This design was run with a modified .lib file in place of the original IHP SG13G2 PDK's. Gate delays, capacitances and power were changed (see the excerpt below), so these are not the results of the original IHP SG13G2. The PDK's .lef, .gds and wire RC files are unchanged.

===== src/rtl/parity_pkg.sv =====
// Shared types and constants for the serial parity unit.
package parity_pkg;

  typedef enum logic [1:0] {IDLE, SHIFT, CHECK} state_t;

  localparam logic PAR_EVEN = 1'b0;
  localparam logic PAR_ODD  = 1'b1;

endpackage


===== src/rtl/xor_gate.sv =====
// Two-input XOR used as the parity accumulator's combining element.
module xor_gate (
  input  logic a,
  input  logic b,
  output logic y
);

  assign y = a ^ b;

endmodule


===== src/rtl/serial_parity_unit.sv =====
// Frame-based serial parity generator/checker: accumulates FRAME_LEN bits over a
// valid/ready handshake, then compares against a received parity bit.
module serial_parity_unit
  import parity_pkg::*;
#(
  parameter int unsigned FRAME_LEN = 8
) (
  input  logic clk,
  input  logic rst_n,
  input  logic start,
  input  logic odd_sel,
  input  logic abort,
  input  logic bit_in,
  input  logic bit_valid,
  output logic bit_ready,
  input  logic par_in,
  input  logic par_valid,
  output logic parity_out,
  output logic err,
  output logic done,
  output logic busy
);

  localparam int unsigned CNT_W = $clog2(FRAME_LEN);
  localparam logic [CNT_W-1:0] LAST_CNT = CNT_W'(FRAME_LEN - 1);

  state_t           state;
  logic             acc;
  logic             acc_next;
  logic [CNT_W-1:0] cnt;
  logic             odd_q;

  xor_gate u_xor (
    .a (acc),
    .b (bit_in),
    .y (acc_next)
  );

  always_comb begin
    bit_ready = 1'b0;
    busy      = 1'b0;
    if (state == SHIFT) bit_ready = 1'b1;
    if (state != IDLE)  busy      = 1'b1;
  end

  always_ff @(posedge clk or negedge rst_n) begin
    if (!rst_n) begin
      state      <= IDLE;
      acc        <= 1'b0;
      cnt        <= '0;
      odd_q      <= PAR_EVEN;
      parity_out <= 1'b0;
      err        <= 1'b0;
      done       <= 1'b0;
    end else begin
      done <= 1'b0;
      unique case (state)
        IDLE: begin
          if (start) begin
            state <= SHIFT;
            acc   <= 1'b0;
            cnt   <= '0;
            odd_q <= odd_sel;
          end
        end
        SHIFT: begin
          if (abort) begin
            state <= IDLE;
          end else if (bit_valid) begin
            acc <= acc_next;
            // The last bit leaves cnt at FRAME_LEN-1 so the counter never wraps.
            if (cnt == LAST_CNT) state <= CHECK;
            else                 cnt   <= cnt + 1'b1;
          end
        end
        CHECK: begin
          if (abort) begin
            state <= IDLE;
          end else if (par_valid) begin
            parity_out <= acc ^ odd_q;
            err        <= par_in ^ acc ^ odd_q;
            done       <= 1'b1;
            state      <= IDLE;
          end
        end
        default: state <= IDLE;
      endcase
    end
  end

endmodule


===== config.mk =====
export PLATFORM = ihp-sg13g2
export DESIGN_NAME = serial_parity_unit
export DESIGN_NICKNAME = d
export VERILOG_FILES = /design/src/rtl/parity_pkg.sv /design/src/rtl/xor_gate.sv /design/src/rtl/serial_parity_unit.sv
export SDC_FILE = /design/constraint.sdc
export NUM_CORES = 1
export LEC_CHECK = 0
export BUFFER_PORTS_ARGS = -buffer_cell sg13g2_buf_2
export CORE_AREA = 30 30 93 96
export DETAILED_ROUTE_END_ITERATION = 12
export DIE_AREA = 0 0 123 126
export LIB_FILES = /design/modified/sg13g2_stdcell_typ_1p20V_25C.lib
export PLACE_DENSITY = 0.42
export SYNTH_ARGS = -nofsm -noshare
export SYNTH_HDL_FRONTEND = slang
export SYNTH_SLANG_ARGS = --single-unit

===== constraint.sdc =====
create_clock -name clk -period 2.9 [get_ports clk]
set_clock_uncertainty 0.1 [all_clocks]
set_input_delay 0.29 -clock clk [delete_from_list [all_inputs] [get_ports clk]]
set_output_delay 0.29 -clock clk [all_outputs]
set_load 0.005 [all_outputs]

===== ihp-sg13g2_excerpts/config.mk =====
# Excerpt of ihp-sg13g2/config.mk
# A value set with ?= is a default, which the design's own settings replace.
export DONT_USE_CELLS += \
sg13g2_lgcp_1 \
sg13g2_sighold \
sg13g2_slgcp_1 \
sg13g2_dfrbp_2
export IO_PLACER_V ?= Metal2
export IO_PLACER_H ?= Metal3
export MIN_ROUTING_LAYER    ?= Metal2
export MAX_ROUTING_LAYER    ?= Metal5

===== ihp-sg13g2_excerpts/tech.lef =====
# Excerpt of ihp-sg13g2/lef/sg13g2_tech.lef
LAYER Metal1
  TYPE ROUTING ;
  DIRECTION HORIZONTAL ;
  PITCH 0.42 ;
  WIDTH 0.16 ;
END Metal1
LAYER Metal2
  TYPE ROUTING ;
  DIRECTION VERTICAL ;
  PITCH 0.48 ;
  WIDTH 0.20 ;
END Metal2
LAYER Metal3
  TYPE ROUTING ;
  DIRECTION HORIZONTAL ;
  PITCH 0.42 ;
  WIDTH 0.20 ;
END Metal3
LAYER Metal4
  TYPE ROUTING ;
  DIRECTION VERTICAL ;
  PITCH 0.48 ;
  WIDTH 0.20 ;
END Metal4
LAYER Metal5
  TYPE ROUTING ;
  DIRECTION HORIZONTAL ;
  PITCH 0.42 ;
  WIDTH 0.20 ;
END Metal5
# Excerpt of ihp-sg13g2/lef/sg13g2_stdcell.lef
SITE CoreSite
  CLASS CORE ;
  SIZE 0.48 BY 3.78 ;
END CoreSite

===== ihp-sg13g2_excerpts/setRC.tcl =====
# Excerpt of ihp-sg13g2/setRC.tcl
# Resistance in kohm and capacitance in pF, per um of wire. Final timing uses extracted values instead.
set_layer_rc -layer Metal2 -resistance 2.53519E-03 -capacitance 1.69121E-04
set_layer_rc -layer Metal3 -resistance 1.54329E-03 -capacitance 1.82832E-04
set_layer_rc -layer Metal4 -resistance 6.31424E-04 -capacitance 1.66454E-04
set_layer_rc -layer Metal5 -resistance 6.84051E-04 -capacitance 8.57431E-05
set_wire_rc -signal -resistance 2.07259E-03 -capacitance 1.73072E-04
set_wire_rc -clock -resistance 2.48603E-03 -capacitance 1.44812E-04

===== ihp-sg13g2_excerpts/modified/cells.lib =====
/* Modified .lib (not the original IHP SG13G2 values) */
/* An excerpt, not the whole library; the values are the modified ones that the flow read. It holds,
   for a selection of cell families, the type with the most instances after synthesis (run 1). It
   also covers part of the worst setup path after layout (run 1). Delay tables are given for some
   arcs of that path, cut to the rows and columns near its slews and loads. Further tables are
   examples, with their first few index points only. Everything else is left out. */
/* /design/modified/sg13g2_stdcell_typ_1p20V_25C.lib (modified) */
library (sg13g2_stdcell_typ_1p20V_25C) {
  delay_model : table_lookup;
  capacitive_load_unit (1,pf);
  leakage_power_unit : "1pW";
  time_unit : "1ns";
  voltage_unit : "1V";
  nom_voltage : 1.2;
  power_lut_template (POWER_7x7ds1) {
    variable_1 : input_transition_time;
    variable_2 : total_output_net_capacitance;
  }
  lu_table_template (TIMING_DELAY_7x7ds1) {
    variable_1 : input_net_transition;
    variable_2 : total_output_net_capacitance;
  }
  power_lut_template (passive_POWER_7x1ds1) {
    variable_1 : input_transition_time;
  }
  cell (sg13g2_a21oi_1) {
    area : 9.072;
    cell_leakage_power : 104.174;
    pin (Y) {
      direction : "output";
      function : "!((A1*A2)+B1)";
      timing () {
        related_pin : "A1";
        timing_sense : negative_unate;
        timing_type : combinational;
        cell_rise (TIMING_DELAY_7x7ds1) {
          index_1 ("0.0186, 0.0966, 0.174");
          index_2 ("0.001, 0.0234");
          values ( \
            "0.0478484, 0.182277", \
            "0.0741008, 0.215385", \
            "0.0884713, 0.243221" \
          );
        }
      }
    }
    pin (A1) {
      direction : "input";
      capacitance : 0.00253169;
      rise_capacitance : 0.00250817;
      fall_capacitance : 0.00255521;
    }
    pin (A2) {
      direction : "input";
      capacitance : 0.00256157;
      rise_capacitance : 0.00260049;
      fall_capacitance : 0.00252265;
    }
    pin (B1) {
      direction : "input";
      capacitance : 0.00241776;
      rise_capacitance : 0.00247699;
      fall_capacitance : 0.00235854;
    }
  }
  cell (sg13g2_and4_1) {
    area : 14.5152;
    cell_leakage_power : 97.2218;
    pin (X) {
      direction : "output";
      function : "(A*B*C*D)";
      timing () {
        related_pin : "A";
        timing_sense : positive_unate;
        timing_type : combinational;
        cell_rise (TIMING_DELAY_7x7ds1) {
          index_1 ("0.0186, 0.0966, 0.174");
          index_2 ("0.001, 0.0234");
          values ( \
            "0.153607, 0.265478", \
            "0.194211, 0.307008", \
            "0.227374, 0.341408" \
          );
        }
      }
    }
    pin (A) {
      direction : "input";
      capacitance : 0.00180103;
      rise_capacitance : 0.00179086;
      fall_capacitance : 0.00181119;
    }
    pin (B) {
      direction : "input";
      capacitance : 0.0018968;
      rise_capacitance : 0.001923;
      fall_capacitance : 0.0018706;
    }
    pin (C) {
      direction : "input";
      capacitance : 0.0018933;
      rise_capacitance : 0.00192658;
      fall_capacitance : 0.00186003;
    }
    pin (D) {
      direction : "input";
      capacitance : 0.00189935;
      rise_capacitance : 0.0019398;
      fall_capacitance : 0.0018589;
    }
  }
  cell (sg13g2_buf_1) {
    area : 7.2576;
    pin (X) {
      direction : "output";
      function : "A";
      timing () {
        related_pin : "A";
        timing_sense : positive_unate;
        timing_type : combinational;
        cell_rise (TIMING_DELAY_7x7ds1) {
          index_1 ("0.0186, 0.0966, 0.174");
          index_2 ("0.0234, 0.039");
          values ( \
            "0.118774, 0.163658", \
            "0.153705, 0.198661", \
            "0.175902, 0.220773" \
          );
        }
      }
    }
    pin (A) {
      direction : "input";
      capacitance : 0.00237656;
      rise_capacitance : 0.00240737;
      fall_capacitance : 0.00234575;
    }
  }
  cell (sg13g2_buf_2) {
    area : 9.072;
    pin (X) {
      direction : "output";
      function : "A";
      timing () {
        related_pin : "A";
        timing_sense : positive_unate;
        timing_type : combinational;
        cell_rise (TIMING_DELAY_7x7ds1) {
          index_1 ("0.0966, 0.174, 0.3294");
          index_2 ("0.001, 0.0468");
          values ( \
            "0.0963137, 0.169665", \
            "0.121265, 0.196142", \
            "0.157376, 0.236609" \
          );
        }
      }
    }
    pin (A) {
      direction : "input";
      capacitance : 0.00275022;
      rise_capacitance : 0.00279615;
      fall_capacitance : 0.0027043;
    }
  }
  cell (sg13g2_dfrbpq_1) {
    area : 48.9888;
    cell_leakage_power : 311.415;
    pin (Q) {
      direction : "output";
      function : "IQ";
      timing () {
        related_pin : "CLK";
        timing_sense : non_unate;
        timing_type : rising_edge;
        cell_rise (TIMING_DELAY_7x7ds1) {
          index_1 ("0.0186, 0.0966");
          index_2 ("0.001, 0.0234, 0.039");
          values ( \
            "0.157875, 0.223772, 0.267521", \
            "0.195822, 0.262299, 0.306165" \
          );
        }
      }
    }
    pin (CLK) {
      direction : "input";
      capacitance : 0.00243732;
      rise_capacitance : 0.00261303;
      fall_capacitance : 0.00223232;
      internal_power () {
        rise_power (passive_POWER_7x1ds1) {
          index_1 ("0.0186, 0.0966, 0.174");
          values ( \
            "0.0177853, 0.0171634, 0.0172059" \
          );
        }
      }
    }
    pin (D) {
      direction : "input";
      capacitance : 0.00124927;
      rise_capacitance : 0.00124039;
      fall_capacitance : 0.00125815;
    }
    pin (RESET_B) {
      direction : "input";
      capacitance : 0.00447626;
      rise_capacitance : 0.004485;
      fall_capacitance : 0.00446897;
    }
    ff (IQ,IQN) {
      clear : "RESET_B'";
      clocked_on : "CLK";
      next_state : "D";
    }
  }
  cell (sg13g2_inv_1) {
    area : 5.4432;
    cell_leakage_power : 57.9629;
    pin (Y) {
      direction : "output";
      function : "!(A)";
      timing () {
        related_pin : "A";
        timing_sense : negative_unate;
        timing_type : combinational;
        cell_rise (TIMING_DELAY_7x7ds1) {
          index_1 ("0.0186, 0.0966");
          index_2 ("0.001, 0.0234");
          values ( \
            "0.0222099, 0.0916887", \
            "0.0430201, 0.137569" \
          );
        }
      }
    }
    pin (A) {
      direction : "input";
      capacitance : 0.0028101;
      rise_capacitance : 0.00286082;
      fall_capacitance : 0.0027594;
    }
  }
  cell (sg13g2_mux2_1) {
    area : 18.144;
    cell_leakage_power : 135.486;
    pin (X) {
      direction : "output";
      function : "(!S*A0)+(S*A1)";
      timing () {
        related_pin : "A0";
        timing_sense : positive_unate;
        timing_type : combinational;
        cell_rise (TIMING_DELAY_7x7ds1) {
          index_1 ("0.0186, 0.0966, 0.174");
          index_2 ("0.001, 0.0234");
          values ( \
            "0.0824283, 0.156109", \
            "0.119481, 0.193509", \
            "0.144695, 0.219655" \
          );
        }
      }
      internal_power () {
        related_pin : "S";
        rise_power (POWER_7x7ds1) {
          index_1 ("0.0186, 0.0966");
          index_2 ("0.001, 0.0234");
          values ( \
            "0.00943984, 0.00983566", \
            "0.00934485, 0.0097206" \
          );
        }
      }
    }
    pin (A0) {
      direction : "input";
      capacitance : 0.0030308;
      rise_capacitance : 0.00307708;
      fall_capacitance : 0.00298451;
    }
    pin (A1) {
      direction : "input";
      capacitance : 0.00314422;
      rise_capacitance : 0.00319032;
      fall_capacitance : 0.00309813;
    }
    pin (S) {
      direction : "input";
      capacitance : 0.00550484;
      rise_capacitance : 0.00555528;
      fall_capacitance : 0.00545439;
    }
  }
  cell (sg13g2_nand2b_1) {
    area : 9.072;
    cell_leakage_power : 101.608;
    pin (Y) {
      direction : "output";
      function : "!(!A_N*B)";
      timing () {
        related_pin : "B";
        timing_sense : negative_unate;
        timing_type : combinational;
        cell_fall (TIMING_DELAY_7x7ds1) {
          index_1 ("0.0966, 0.174");
          index_2 ("0.001, 0.0234");
          values ( \
            "0.0825783, 0.226754", \
            "0.101825, 0.268422" \
          );
        }
      }
      internal_power () {
        related_pin : "B";
        rise_power (POWER_7x7ds1) {
          index_1 ("0.0186, 0.0966");
          index_2 ("0.001, 0.0234");
          values ( \
            "0.0029334, 0.00315324", \
            "0.00272568, 0.00296385" \
          );
        }
      }
    }
    pin (A_N) {
      direction : "input";
      capacitance : 0.00233187;
      rise_capacitance : 0.00236298;
      fall_capacitance : 0.00230075;
    }
    pin (B) {
      direction : "input";
      capacitance : 0.00314638;
      rise_capacitance : 0.00326946;
      fall_capacitance : 0.00302332;
    }
  }
  cell (sg13g2_nor2_1) {
    area : 7.2576;
    cell_leakage_power : 65.5096;
    pin (Y) {
      direction : "output";
      function : "!(A+B)";
      timing () {
        related_pin : "A";
        timing_sense : negative_unate;
        timing_type : combinational;
        cell_rise (TIMING_DELAY_7x7ds1) {
          index_1 ("0.0186, 0.0966, 0.174");
          index_2 ("0.001, 0.0234");
          values ( \
            "0.0427869, 0.176375", \
            "0.0669228, 0.208121", \
            "0.0800374, 0.23582" \
          );
        }
      }
    }
    pin (A) {
      direction : "input";
      capacitance : 0.00249336;
      rise_capacitance : 0.00246999;
      fall_capacitance : 0.00251673;
    }
    pin (B) {
      direction : "input";
      capacitance : 0.00239363;
      rise_capacitance : 0.00245407;
      fall_capacitance : 0.00233318;
    }
  }
  cell (sg13g2_o21ai_1) {
    area : 9.072;
    cell_leakage_power : 69.652;
    pin (Y) {
      direction : "output";
      function : "!((A1+A2)*B1)";
      timing () {
        related_pin : "A1";
        timing_sense : negative_unate;
        timing_type : combinational;
        cell_rise (TIMING_DELAY_7x7ds1) {
          index_1 ("0.0186, 0.0966");
          index_2 ("0.001, 0.0234");
          values ( \
            "0.124994, 0.418182", \
            "0.178301, 0.47878" \
          );
        }
      }
    }
    pin (A1) {
      direction : "input";
      capacitance : 0.00320297;
      rise_capacitance : 0.00329097;
      fall_capacitance : 0.00311497;
    }
    pin (A2) {
      direction : "input";
      capacitance : 0.00317357;
      rise_capacitance : 0.00335116;
      fall_capacitance : 0.00299598;
    }
    pin (B1) {
      direction : "input";
      capacitance : 0.00304915;
      rise_capacitance : 0.00313464;
      fall_capacitance : 0.00296366;
    }
  }
  cell (sg13g2_or2_1) {
    area : 9.072;
    cell_leakage_power : 60.8944;
    pin (X) {
      direction : "output";
      function : "(A+B)";
      timing () {
        related_pin : "A";
        timing_sense : positive_unate;
        timing_type : combinational;
        cell_rise (TIMING_DELAY_7x7ds1) {
          index_1 ("0.0186, 0.0966, 0.174");
          index_2 ("0.001, 0.0234");
          values ( \
            "0.0879321, 0.190852", \
            "0.145907, 0.249644", \
            "0.183295, 0.288388" \
          );
        }
      }
    }
    pin (A) {
      direction : "input";
      capacitance : 0.00246875;
      rise_capacitance : 0.0024593;
      fall_capacitance : 0.00247819;
    }
    pin (B) {
      direction : "input";
      capacitance : 0.00229712;
      rise_capacitance : 0.00234896;
      fall_capacitance : 0.00224527;
    }
  }
  cell (sg13g2_xor2_1) {
    area : 14.5152;
    cell_leakage_power : 149.702;
    pin (X) {
      direction : "output";
      function : "(A^B)";
      timing () {
        related_pin : "A";
        timing_sense : non_unate;
        timing_type : combinational;
        cell_rise (TIMING_DELAY_7x7ds1) {
          index_1 ("0.0186, 0.0966");
          index_2 ("0.001, 0.0234, 0.039");
          values ( \
            "0.107469, 0.348921, 0.51429", \
            "0.159831, 0.409494, 0.575401" \
          );
        }
      }
    }
    pin (A) {
      direction : "input";
      capacitance : 0.00620489;
      rise_capacitance : 0.00627874;
      fall_capacitance : 0.00613103;
    }
    pin (B) {
      direction : "input";
      capacitance : 0.00554646;
      rise_capacitance : 0.00563411;
      fall_capacitance : 0.00545881;
    }
  }
}

# results with the modified .lib
# Cells and area after synthesis (run 1), for the excerpt's cell types
[synth_cell_usage] cell_type="dfrbpq_1" n=10 total_area_um2=489.9
[synth_cell_usage] cell_type="inv_1" n=7 total_area_um2=38.1
[synth_cell_usage] cell_type="nand2b_1" n=5 total_area_um2=45.4
[synth_cell_usage] cell_type="a21oi_1" n=4 total_area_um2=36.3
[synth_cell_usage] cell_type="mux2_1" n=3 total_area_um2=54.4
[synth_cell_usage] cell_type="o21ai_1" n=3 total_area_um2=27.2
[synth_cell_usage] cell_type="nor2_1" n=3 total_area_um2=21.8
[synth_cell_usage] cell_type="xor2_1" n=2 total_area_um2=29.0
[synth_cell_usage] cell_type="and4_1" n=1 total_area_um2=14.5
[synth_cell_usage] cell_type="or2_1" n=1 total_area_um2=9.1
[synth_cell_usage] cell_type="types not in the excerpt (10)" n=13 total_area_um2=146.9
[synth_cell_usage] cell_type="total" n=52 total_area_um2=912.6

# Cell delays on the worst setup path of the routed design (run 1)
# Loads are pin plus wire capacitance. Wire resistance can move a delay away from a plain table lookup.
[layout_launch] path_kind="reg-to-output" launch_clk_at_ns=0.1613
[layout_path_arcs] cell_type="dfrbpq_1" arc="CLK to Q" edges="rise to rise" input_wire_delay_ns=0.0000 input_transition_ns=0.0567 load_cap_pF=0.0097 arc_delay_ns=0.2020 out_arrival_ns=0.3633
[layout_path_arcs] cell_type="buf_1" arc="A to X" edges="rise to rise" input_wire_delay_ns=0.0001 input_transition_ns=0.0494 load_cap_pF=0.0296 arc_delay_ns=0.1504 out_arrival_ns=0.5138
[layout_path_arcs] cell_type="nand2b_1" arc="B to Y" edges="rise to fall" input_wire_delay_ns=0.0001 input_transition_ns=0.1304 load_cap_pF=0.0058 arc_delay_ns=0.1242 out_arrival_ns=0.6382
[layout_path_arcs] cell_type="inv_1" arc="A to Y" edges="fall to rise" input_wire_delay_ns=0.0000 input_transition_ns=0.0802 load_cap_pF=0.0201 arc_delay_ns=0.1148 out_arrival_ns=0.7530
[layout_path_arcs] cell_type="buf_2" arc="A to X" edges="rise to rise" input_wire_delay_ns=0.0001 input_transition_ns=0.1063 load_cap_pF=0.0091 arc_delay_ns=0.1124 out_arrival_ns=0.8654
[layout_path_end] arrival_ns=0.8656 required_ns=2.5100 setup_slack_ns=1.6444

# results with the modified .lib
==> summary by stage, run 1 <==
Run status
The run finished with clean final reports.

Timing
The final max-slew violation count is 0. The max-fanout violation count is 0. For the pin with the worst max-slew slack, the measured transition is between 0.3 and 0.4 ns. The fraction of the cycle the final worst path needs is between 40% and 50%. The final count of hold timing violations was 0. The achievable frequency is 796 MHz. Headroom to the max-slew limit came out at between 80 and 90%. Setup violations remaining at the end of the flow were counted as 0. Setup repair after global routing left no endpoint under its margin. After routing, the total negative slack on setup checks comes to 0 ns. The clock period could shrink to roughly 1.3 ns.

Clock tree
For this design, the sink count on the clock tree is 10. The insertion delay of the later-clocked pin in the worst-skew pair is 0.16 ns. The hold-fix buffer count after cts is 0. The root buffer cell chosen for the clock tree is buf_2. The clock edge transition at the registers on the reported setup and hold paths is roughly 0.060 ns. The setup fix buffers added after clock tree synthesis is 0. The number of resized instances in the post-cts repair step is 0. The largest buffer count on any clock path is 2.

TritonCTS built the clock tree. In this run the number of H-tree levels came out at 1. Counting the buffers created by CTS gives 3.

Finish
The post-layout instance count excluding filler cells is 70. At the end of the flow, the number of nets in the layout was between 80 and 90. The post-route cell area is 1070 um^2. The area growth from synthesis to layout is 17.5%. The count of antenna diodes in the layout is 0. The fraction of layout instances using a drive strength above 1 is between 20% and 30%.

Drt
For this block, the via count after detailed routing is roughly 400. The first routing iteration left 28 violations. In this run the remaining antenna-violating nets after routing total 0. The amount of wire on Metal4 after detailed routing is 7 um. After detailed routing, the number of vias per cell comes to around 5.6. The number of remaining DRC errors is 0. Wires add up to 1.81 mm. After detailed routing, no signal wire sits above Metal4. Before antenna repair, the detailed router went through 3 iterations. For this block, wires on Metal2 add up to about 950 um. The wire length on Metal3 is between 800 and 900 um. The average routed wire per standard cell is about 26 um.

Setup path
The startpoint of the worst-slack reg-to-reg timing path is state[1]. In this run the critical register-to-register path is captured at parity_out. The startpoint type of the worst setup path is a flip-flop. The largest fanout on the critical path is 8. The critical path startpoint is state[0]. Following the worst setup path forward leads to its endpoint at bit_ready. By startpoint and endpoint, the worst setup path is classified as flip-flop to primary output.

The number of buffers and inverters on the critical path is 3. The worst setup path is captured at a primary output. The largest individual stage delay along the critical path comes from the cell dfrbpq_1. At the worst endpoint, the arrival time is 0.87 ns.

Walking the worst path, the cells encountered are buf_1 -> nand2b_1 -> inv_1 -> buf_2. The cell family with the largest share of critical-path delay is buffers and inverters. The peak per-stage delay on the critical path is around 0.20 ns.

The required time reported for the critical path endpoint is between 2 and 3 ns. The depth of the worst register-to-register path is 3. In this run the number of cells on the critical path is 4. In this run the register-to-register setup slack is 1.73 ns.

Die
The overall die area is ~15000 um^2. The horizontal die dimension is between 100 and 150 um. The starting density of the core is a little under a quarter. The initialized floorplan defines 17 standard-cell rows. The core region area is between 4000 and 5000 um^2.

The chip height is ~130 um. The count of inserted tapcells is 0. The count of pins on the block boundary is 14.

Synthesis
The count of cell types in the netlist is 20. For this run, the number of Yosys warnings is 1. The register bit total from synthesis is 10. After synthesis, the mean cell area works out to 17.6 um^2. Sorting the synthesized cells by area gives the leading types as dfrbpq_1 54%, mux2_1 6.0%, nand2b_1 5.0%. The number of instances in the synthesized netlist is 52. The synthesized design spends more area on one cell type than any other, namely dfrbpq_1. The netlist area before placement is 913 um^2. Of the synthesized area, sequential elements account for 53.7%. Summed over its instances, the top area cell type makes up 53.7% of the synthesized netlist area.

The net count after synthesis is about 60.

Global routing
The first global-routing pass estimated ~2.9 mm of wire. Entering global routing, the biggest net connects 9 pins. The total overflow reported by the global router is 0. The number of global-route vias before repair is roughly 430. The total routing resource utilization after global routing is about 1.8%. The initial antenna violation count was 0.

Power
For this design the ratio of total power to cell area is ~450 nW/um^2. Across the VDD grid, the largest voltage drop is 0.00203 V. The leakage power summed over all cells is 171 nW.

Min path
The path type of the worst min-delay path is primary input to flip-flop.

Placed design
The count of buffers inserted at the top-level ports is 13. The number of instances in the placed design is 67. The placed instances occupy a cell area of between 1000 and 1500 um^2. The last weighted congestion value of the routability-driven placer is approximately 0.48. Summed over all nets, the half-perimeter wirelength after detailed placement is approximately 1.5 mm.

Job
The number of max-capacitance violations reported is 0.
layer usage:
| metal | track usage (%) | vias to the layer above |
|---|---|---|
| Metal1 | - | 225 |
| Metal2 | 4.06 | 168 |
| Metal3 | 3.11 | 2 |
| Metal4 | 0 | 0 |
| Metal5 | 0 | - |
cell families (layout without fill, tap and decap cells):
family                    after synthesis  count (layout)  share of synthesized area (%)
and+or+nand+nor                        18              18                           18.5
DFF                                    10              10                           53.7
xor gates and xnor gates                2               2                           3.18
buffers and inverters                   7              25                           4.18
AOI/OAI and AO/OA                      11              11                           12.3
muxes                                   4               4                           8.15
worst reg2reg max path: stages (launching register included):
cell      delay (ns)
dfrbpq_1        0.26
inv_1           0.08
nor4_1          0.35
mux2_2          0.27
worst min path at each step:
stage / from / endpoint / slack (ns) / cells past startpoint
CTS: abort / state[1] / 0.17 / 2
detailed placement: err / err / 0.23 / 1
finish: abort / state[1] / 0.18 / 2
global route: abort / state[1] / 0.17 / 2
global placement: err / err / 0.22 / 1
floorplan: cnt[2] / cnt[2] / 0.20 / 2
metrics by stage:
| stage | worst slack, ns | hold WS, ns | utilization (%) | power, mW |
|---|---|---|---|---|
| 2_1_floorplan | 1.88 | 0.196 | - | 0.401 |
| 4_1_cts | 1.63 | 0.174 | 26.7 | 0.487 |
| 3_3_place_gp | 1.67 | 0.220 | 26.1 | 0.428 |
| 3_5_place_dp | 1.67 | 0.228 | 26.1 | 0.426 |
| 5_1_grt | 1.53 | 0.172 | 26.7 | 0.501 |
| 6_report | 1.64 | 0.178 | 26.7 | 0.484 |
final cells by class:
type,count,area [um^2]
fillers,281,2940
flip-flops and latches,10,490
multi-input cells,35,385
repair buffers,15,132
inverters,7,38.1
clock buffers,3,27.2
power breakdown:
part	switching (mW)	internal (mW)
sequential	0.0136	0.346
combinational	0.0234	0.0368
clock	0.0265	0.0372
total	0.0635	0.420
flip-flops by register name, indices dropped and copies added, names as in the netlist:
signal	count
cnt	3
state	2
acc	1
done	1
err	1
odd_q	1
parity_out	1
cell usage in the layout (no fill, tap or decap), drive strengths merged, types with 2 or more instances in the layout:
| cell type | n |
|---|---|
| nor2 | 3 |
| a22oi | 2 |
| o21ai | 3 |
| mux2 | 4 |
| xor2 | 2 |
| nand4 | 2 |
| a21oi | 4 |
| nand2b | 5 |
| nand2 | 2 |
| dfrbpq | 10 |
| inv | 7 |
| buf | 18 |
Yosys cell counts, drive strengths merged:
| library cell | number |
|---|---|
| nand4 | 2 |
| and4 | 1 |
| mux2 | 4 |
| nor2b | 1 |
| a21o | 1 |
| nor2 | 3 |
| dfrbpq | 10 |
| a221oi | 1 |
| a21oi | 4 |
| inv | 7 |
| nand3b | 1 |
| nand2b | 5 |
| a22oi | 2 |
| nand2 | 2 |
| xor2 | 2 |
| and2 | 1 |
| o21ai | 3 |
| nor4 | 1 |
| or2 | 1 |
(Power assumes the default switching activity.)
==> run 2, diff against run 1 <==
clock period = 1.17 ns   (was 2.9 ns; I/O delays follow)
# results with the modified .lib
==> summary by stage, run 2 (same netlist as run 1, synthesis figures left out) <==
Run status
The flow ran to the end, and the final reports show no timing, DRC or antenna violations.

Timing
Static timing analysis puts the maximum clock frequency at 888 MHz. The final max-slew violation count is 0. The max-fanout violation count is 0.

At the pin with the least slew margin, the transition time is 0.224 ns. The setup slack after layout is ~0.044 ns. The final critical delay including setup and external delays is 1.13 ns.

In the finished design, the share of the clock period the worst path needs comes to between 90% and 100%. In this run the tightest slew margin relative to its limit is between 90% and 100%. The final count of hold timing violations is 0. Setup violations remaining at the end of the flow were counted as 0.

Finish
The post-route netlist has 23.7% of its cells at a drive strength greater than 1. The largest registers in the layout are cnt (3), state (2). The register with the most flip-flops in the layout has 3 of them. The leading cell type in the layout, fill and taps excluded is buf_2. From synthesis to final layout, the design area changed by 23.5%. The count of antenna diodes in the layout is 0. The post-route cell area is around 1100 um^2. The final layout contains 87 nets. Once layout is complete, the utilization of the core stands at between 20 and 30%. In the layout the commonest cells are 16 x buf_2, 9 x dfrbpq_1, 7 x inv_1, 7 x buf_1, 5 x nand2b_1. Counting flops per register, the top entry is cnt.

Drt
The first detailed-routing pass ran for 4 iterations. The ratio of routed vias to standard cells is 5.62. The number of remaining DRC errors is 0. The total wire length after detailed routing is approximately 1.9 mm. The average routed wire per standard cell is 24.8 um. The first routing iteration left 30 violations.

Detailed routing inserted a total of between 400 and 500 vias. The remaining antenna violation count is 0.

Min path
The path class of the tightest hold or removal check is primary input to flip-flop.

Setup path
The worst register-to-register path ends at err. For this design, the slowest cell found on the critical path is xor2_1. The depth of the worst register-to-register path is 3.

The most critical setup path has its startpoint at acc. The logic depth of the worst path, buffers included is 3. The startpoint of the worst-slack reg-to-reg timing path is acc.

For the worst setup path, the data required time is ~1.1 ns. STA classifies the critical path startpoint as a flip-flop. The arrival time at the worst endpoint is around 1.1 ns. The peak per-stage delay on the critical path is 0.30 ns. The signal on the critical path passes through xor2_1 -> xor2_1 -> mux2_1. In this run the worst setup path terminates at err. The sum of buffers and inverters on the critical path is 0.

In this run the worst path has a maximum fanout of 2. The endpoint type of the worst setup path is a flip-flop. In this run the register-to-register setup slack is between 0.04 and 0.05 ns.

The cell family with the largest share of critical-path delay is XOR/XNOR gates. By startpoint and endpoint, the worst setup path is classified as flip-flop to flip-flop. The most numerous cell type found on the critical path is xor2_1.

Clock tree
Clock tree synthesis selected as its root buffer the cell buf_2. The clock tree from TritonCTS is done. The total CTS buffers is 3.

CTS built an H-tree with a depth of 1. The total clock sinks is 10. The clock edge transition at the registers on the reported setup and hold paths is 0.06 ns. The later pin in the worst-skew pair is clocked with a latency of around 0.16 ns.

The longest clock path from root to sink contains 2 buffers.

Power
IR analysis of the VDD net gives a maximum drop of 0.00501 V. The leakage power summed over all cells is about 160 nW. The total power density per cell area is about 1100 nW/um^2.

Die
The overall die area is 15500 um^2. In this run the count of I/O pins placed on the die edge is 14. The chip height is 126 um. The floorplan step set the die width to about 120 um. The starting density of the core is 22.8%. After floorplanning, the core was divided into 17 placement rows. The count of inserted tapcells is 0. The region available for standard cell placement spans between 4000 and 5000 um^2.

Placed design
The last weighted congestion value of the routability-driven placer is 0.480. The sum of net half-perimeters after detailed placement is roughly 1.6 mm. The total cell area at the placement stage is 1070 um^2. The pre-CTS setup slack is around 0.084 ns.

During placement, the flow inserted port buffers numbering 13.

Global routing
The total routing resource utilization after global routing is ~1.8%. The number of global-route vias before repair was roughly 450. Summed over all layers, the global routing overflow is 0.

The first global-routing pass estimated around 3.0 mm of wire. Entering global routing, the biggest net connects 8 pins. The initial antenna violation count is 0.

Job
Max-cap violations in this run came to 0.
run 2: through the flow:
| stage | instances | total power, mW | hold slack [ns] | setup TNS (ns) |
|---|---|---|---|---|
| 4_1_cts | 75 | 1.23 | 0.0423 | 0 |
| 2_1_floorplan | 52 | 0.993 | 0.0732 | 0 |
| 3_5_place_dp | 71 | 1.07 | 0.167 | 0 |
| 6_report | 76 | 1.23 | 0.0518 | 0 |
| 5_1_grt | 76 | 1.27 | 0.0423 | -0.0151 |
| 3_3_place_gp | 71 | 1.07 | 0.174 | 0 |
run 2: power by group:
group	internal [mW]	switching (mW)	total, mW
Combinational	0.113	0.0717	0.184
Clock	0.0922	0.0663	0.159
Sequential	0.860	0.0296	0.890
Total	1.07	0.168	1.23
run 2: worst min-delay path by stage:
stage / startpoint / endpoint / slack [ns] / cells after the start
floorplan: abort / state[1] / 0.07 / 1
global placement: abort / state[1] / 0.17 / 2
detailed placement: abort / state[1] / 0.17 / 2
CTS: odd_sel / odd_q / 0.04 / 2
global route: odd_sel / odd_q / 0.04 / 2
finish: odd_sel / odd_q / 0.05 / 2
run 2: layout make-up:
cell class / count / area, um^2
fill: 290 / 2880
sequential: 10 / 492
multi-input combinational: 35 / 385
timing repair buffer: 21 / 185
inverter: 7 / 38.1
clock buffer: 3 / 27.2
run 2: timing repair:
action / in CTS / in global routing
hold buffers: 1 / 0
endpoints found under the setup margin: 0 / 1
setup buffers: 0 / 1
endpoints found under the hold margin: 1 / 0
gates resized for setup: 0 / 1
run 2: layer usage:
metal / track usage (%) / wire [um]
Metal5: 0 / 0
Metal4: 0 / 46
Metal3: 3.04 / 824
Metal2: 4.30 / 1010
==> run 3, diff against run 2 <==
PLACE_DENSITY = default   (was 0.42)
SETUP_SLACK_MARGIN = 0.4   (was default)
# results with the modified .lib
==> summary by stage, run 3 (same netlist as run 1, synthesis figures left out) <==
Run status
The run finished with clean final reports.

Drt
The total wire length after detailed routing is around 2.0 mm. Using the TritonRoute via totals, the vias-per-cell ratio works out to approximately 5.3. After detailed routing, the number of remaining DRC violations is 0. After detailed routing, the average wire length per cell comes to 23.1 um. The remaining antenna violation count is 0. The first detailed-routing pass ran for 4 iterations. The detailed router placed 463 vias in this run. The number of DRC markers after the initial detailed-route iteration is 34.

Power
For this design the static power due to leakage is between 150 and 200 nW. IR analysis of the VDD net gives a maximum drop of 0.00483 V. For this design the ratio of total power to cell area is roughly 1000 nW/um^2.

Setup path
The endpoint type of the worst setup path is a flip-flop. The setup path with the least slack is of type flip-flop to flip-flop. The startpoint of the worst-slack reg-to-reg timing path is odd_q.

In this run the worst path has a maximum fanout of 2. For flop-to-flop paths, the worst setup slack is 0.08 ns. The capture instance of the worst register-to-register path is err. STA puts the critical path data required time at between 1 and 1.5 ns.

The depth of the worst register-to-register path is 3. The arrival time at the worst endpoint is 1.04 ns. The startpoint type of the worst setup path is a flip-flop.

Timing
The max-fanout violation count is 0. The achievable frequency is 915 MHz. The fraction of the cycle the final worst path needs is around 93%. Hold timing on the final database bottoms out at a slack of around 0.030 ns.

The measured slew at the worst slew-check pin is between 0.2 and 0.25 ns. The setup slack after layout is just under 0.08 ns. Setup violations remaining at the end of the flow were counted as 0. In this run the tightest slew margin relative to its limit is about nine tenths. The final critical delay including setup and external delays is roughly 1.1 ns.

The final max-slew violation count was 0. Adding up every negative setup slack in the final design gives 0 ns. Setup repair after global routing could not meet its margin everywhere.

The final count of hold timing violations is 0.

Min path
For hold timing, the worst endpoint is done. The launch instance of the worst min-delay path is abort. The path type of the worst min-delay path is primary input to flip-flop.

The cell count of the worst hold path is 2.

Finish
In the final layout, the registers with the most flip-flops are cnt (3), state (2). The count of antenna diodes in the layout is 0. The register with the most flip-flops in the layout has 3 of them. The core utilization of the finished layout is around 32%. The layout overhead on the synthesized area is 41.9%. Of the cells placed in the final design, the portion with a size suffix greater than 1 is around 40%. Leaving out fill and tap cells, the most frequent cells in the layout are 18 x buf_2, 15 x buf_1, 7 x dfrbpq_2. Leaving out fill and tap cells, the most frequent cell in the layout is buf_2. The number of nets in the final layout is between 90 and 100. The most flop-heavy register is cnt.

Placed design
Summed over all nets, the half-perimeter wirelength after detailed placement is around 1.5 mm. The count of buffers inserted at the top-level ports is 13. The congestion estimate from routability-driven global placement came to slightly above 0.5.

OpenSTA, run right after detailed placement, puts the worst setup slack at ~0.086 ns.

Job
The number of max-capacitance violations reported is 0.

Die
The chip height is about 130 um. The count of inserted tapcells is 0. The horizontal die dimension is roughly 120 um. Pin placement for this block handled 14 I/O pins. The core region area is roughly 4000 um^2. The overall die area is 15500 um^2. Row generation in the floorplan step produced 17 rows.

The starting density of the core is a little under a quarter.

Clock tree
The clock edge transition at the registers on the reported setup and hold paths is ~0.06 ns. The tree is rooted in a buf_2. Counting the buffers created by CTS gives 3. The clock tree from TritonCTS is done.

Counting along the longest clock path gives a buffer depth of 2. The total clock sinks is 10. In this run the number of H-tree levels came out at 1.

The later pin in the worst-skew pair is clocked with a latency of roughly 0.16 ns.

Global routing
Global routing used roughly 1.8% of the available tracks. The first-pass GRT wire length is around 3 mm. The number of global-route vias before repair came to 480. The initial antenna violation count is 0. Entering global routing, the biggest net connects 7 pins. The total overflow left after global routing is 0.
==> run 3: metrics by stage <==
step / instances / total power, mW / area [um^2]
final: 88 / 1.31 / 1300
after global routing: 88 / 1.35 / 1300
after CTS: 86 / 1.29 / 1250
after detailed placement: 67 / 1.08 / 1070
after global placement: 67 / 1.07 / 1070
after floorplan: 52 / 1.01 / 942
==> run 3: area by class of cell <==
| class | instances | area [um^2] |
|---|---|---|
| multi-input combinational | 35 | 415 |
| inverter | 7 | 41.7 |
| clock buffer | 4 | 34.5 |
| sequential | 10 | 503 |
| fill | 271 | 2710 |
| timing repair buffer | 32 | 301 |
==> run 3: report_power, final <==
group	switching, mW	total (mW)	internal [mW]
clock network	0.0641	0.173	0.109
registers	0.0403	0.917	0.877
logic	0.0706	0.223	0.153
==> run 3: worst max-delay path by stage <==
stage          startpoint   to  slack (ns)  cells after the start
4_1_cts               acc  err        0.07                      3
5_1_grt             odd_q  err        0.02                      3
3_5_place_dp        odd_q  err        0.09                      3
6_report            odd_q  err        0.08                      3
2_1_floorplan         acc  err        0.15                      3
3_3_place_gp          acc  err        0.12                      3
==> run 3: critical path, stage by stage, from the launching register on <==
cell,delay (ns)
dfrbpq_2,0.20
xor2_1,0.26
xor2_1,0.29
mux2_1,0.13
==> run 3: timing repair <==
| action | in CTS | in global routing |
|---|---|---|
| resized for setup | 4 | 7 |
| setup buffers | 14 | 2 |
| gates cloned | 0 | 0 |
| pin swaps | 10 | 7 |
| hold endpoints to repair | 1 | 0 |
| hold buffers | 1 | 0 |
| setup endpoints to repair | 10 | 12 |
==> run 3: metal layers <==
metal / part of all wire (%) / wire length, um / track usage [%]
Metal3: 44 / 892 / 3.02
Metal2: 54 / 1100 / 4.30
Metal4: 2.0 / 40 / 0
Metal5: 0 / 0 / 0
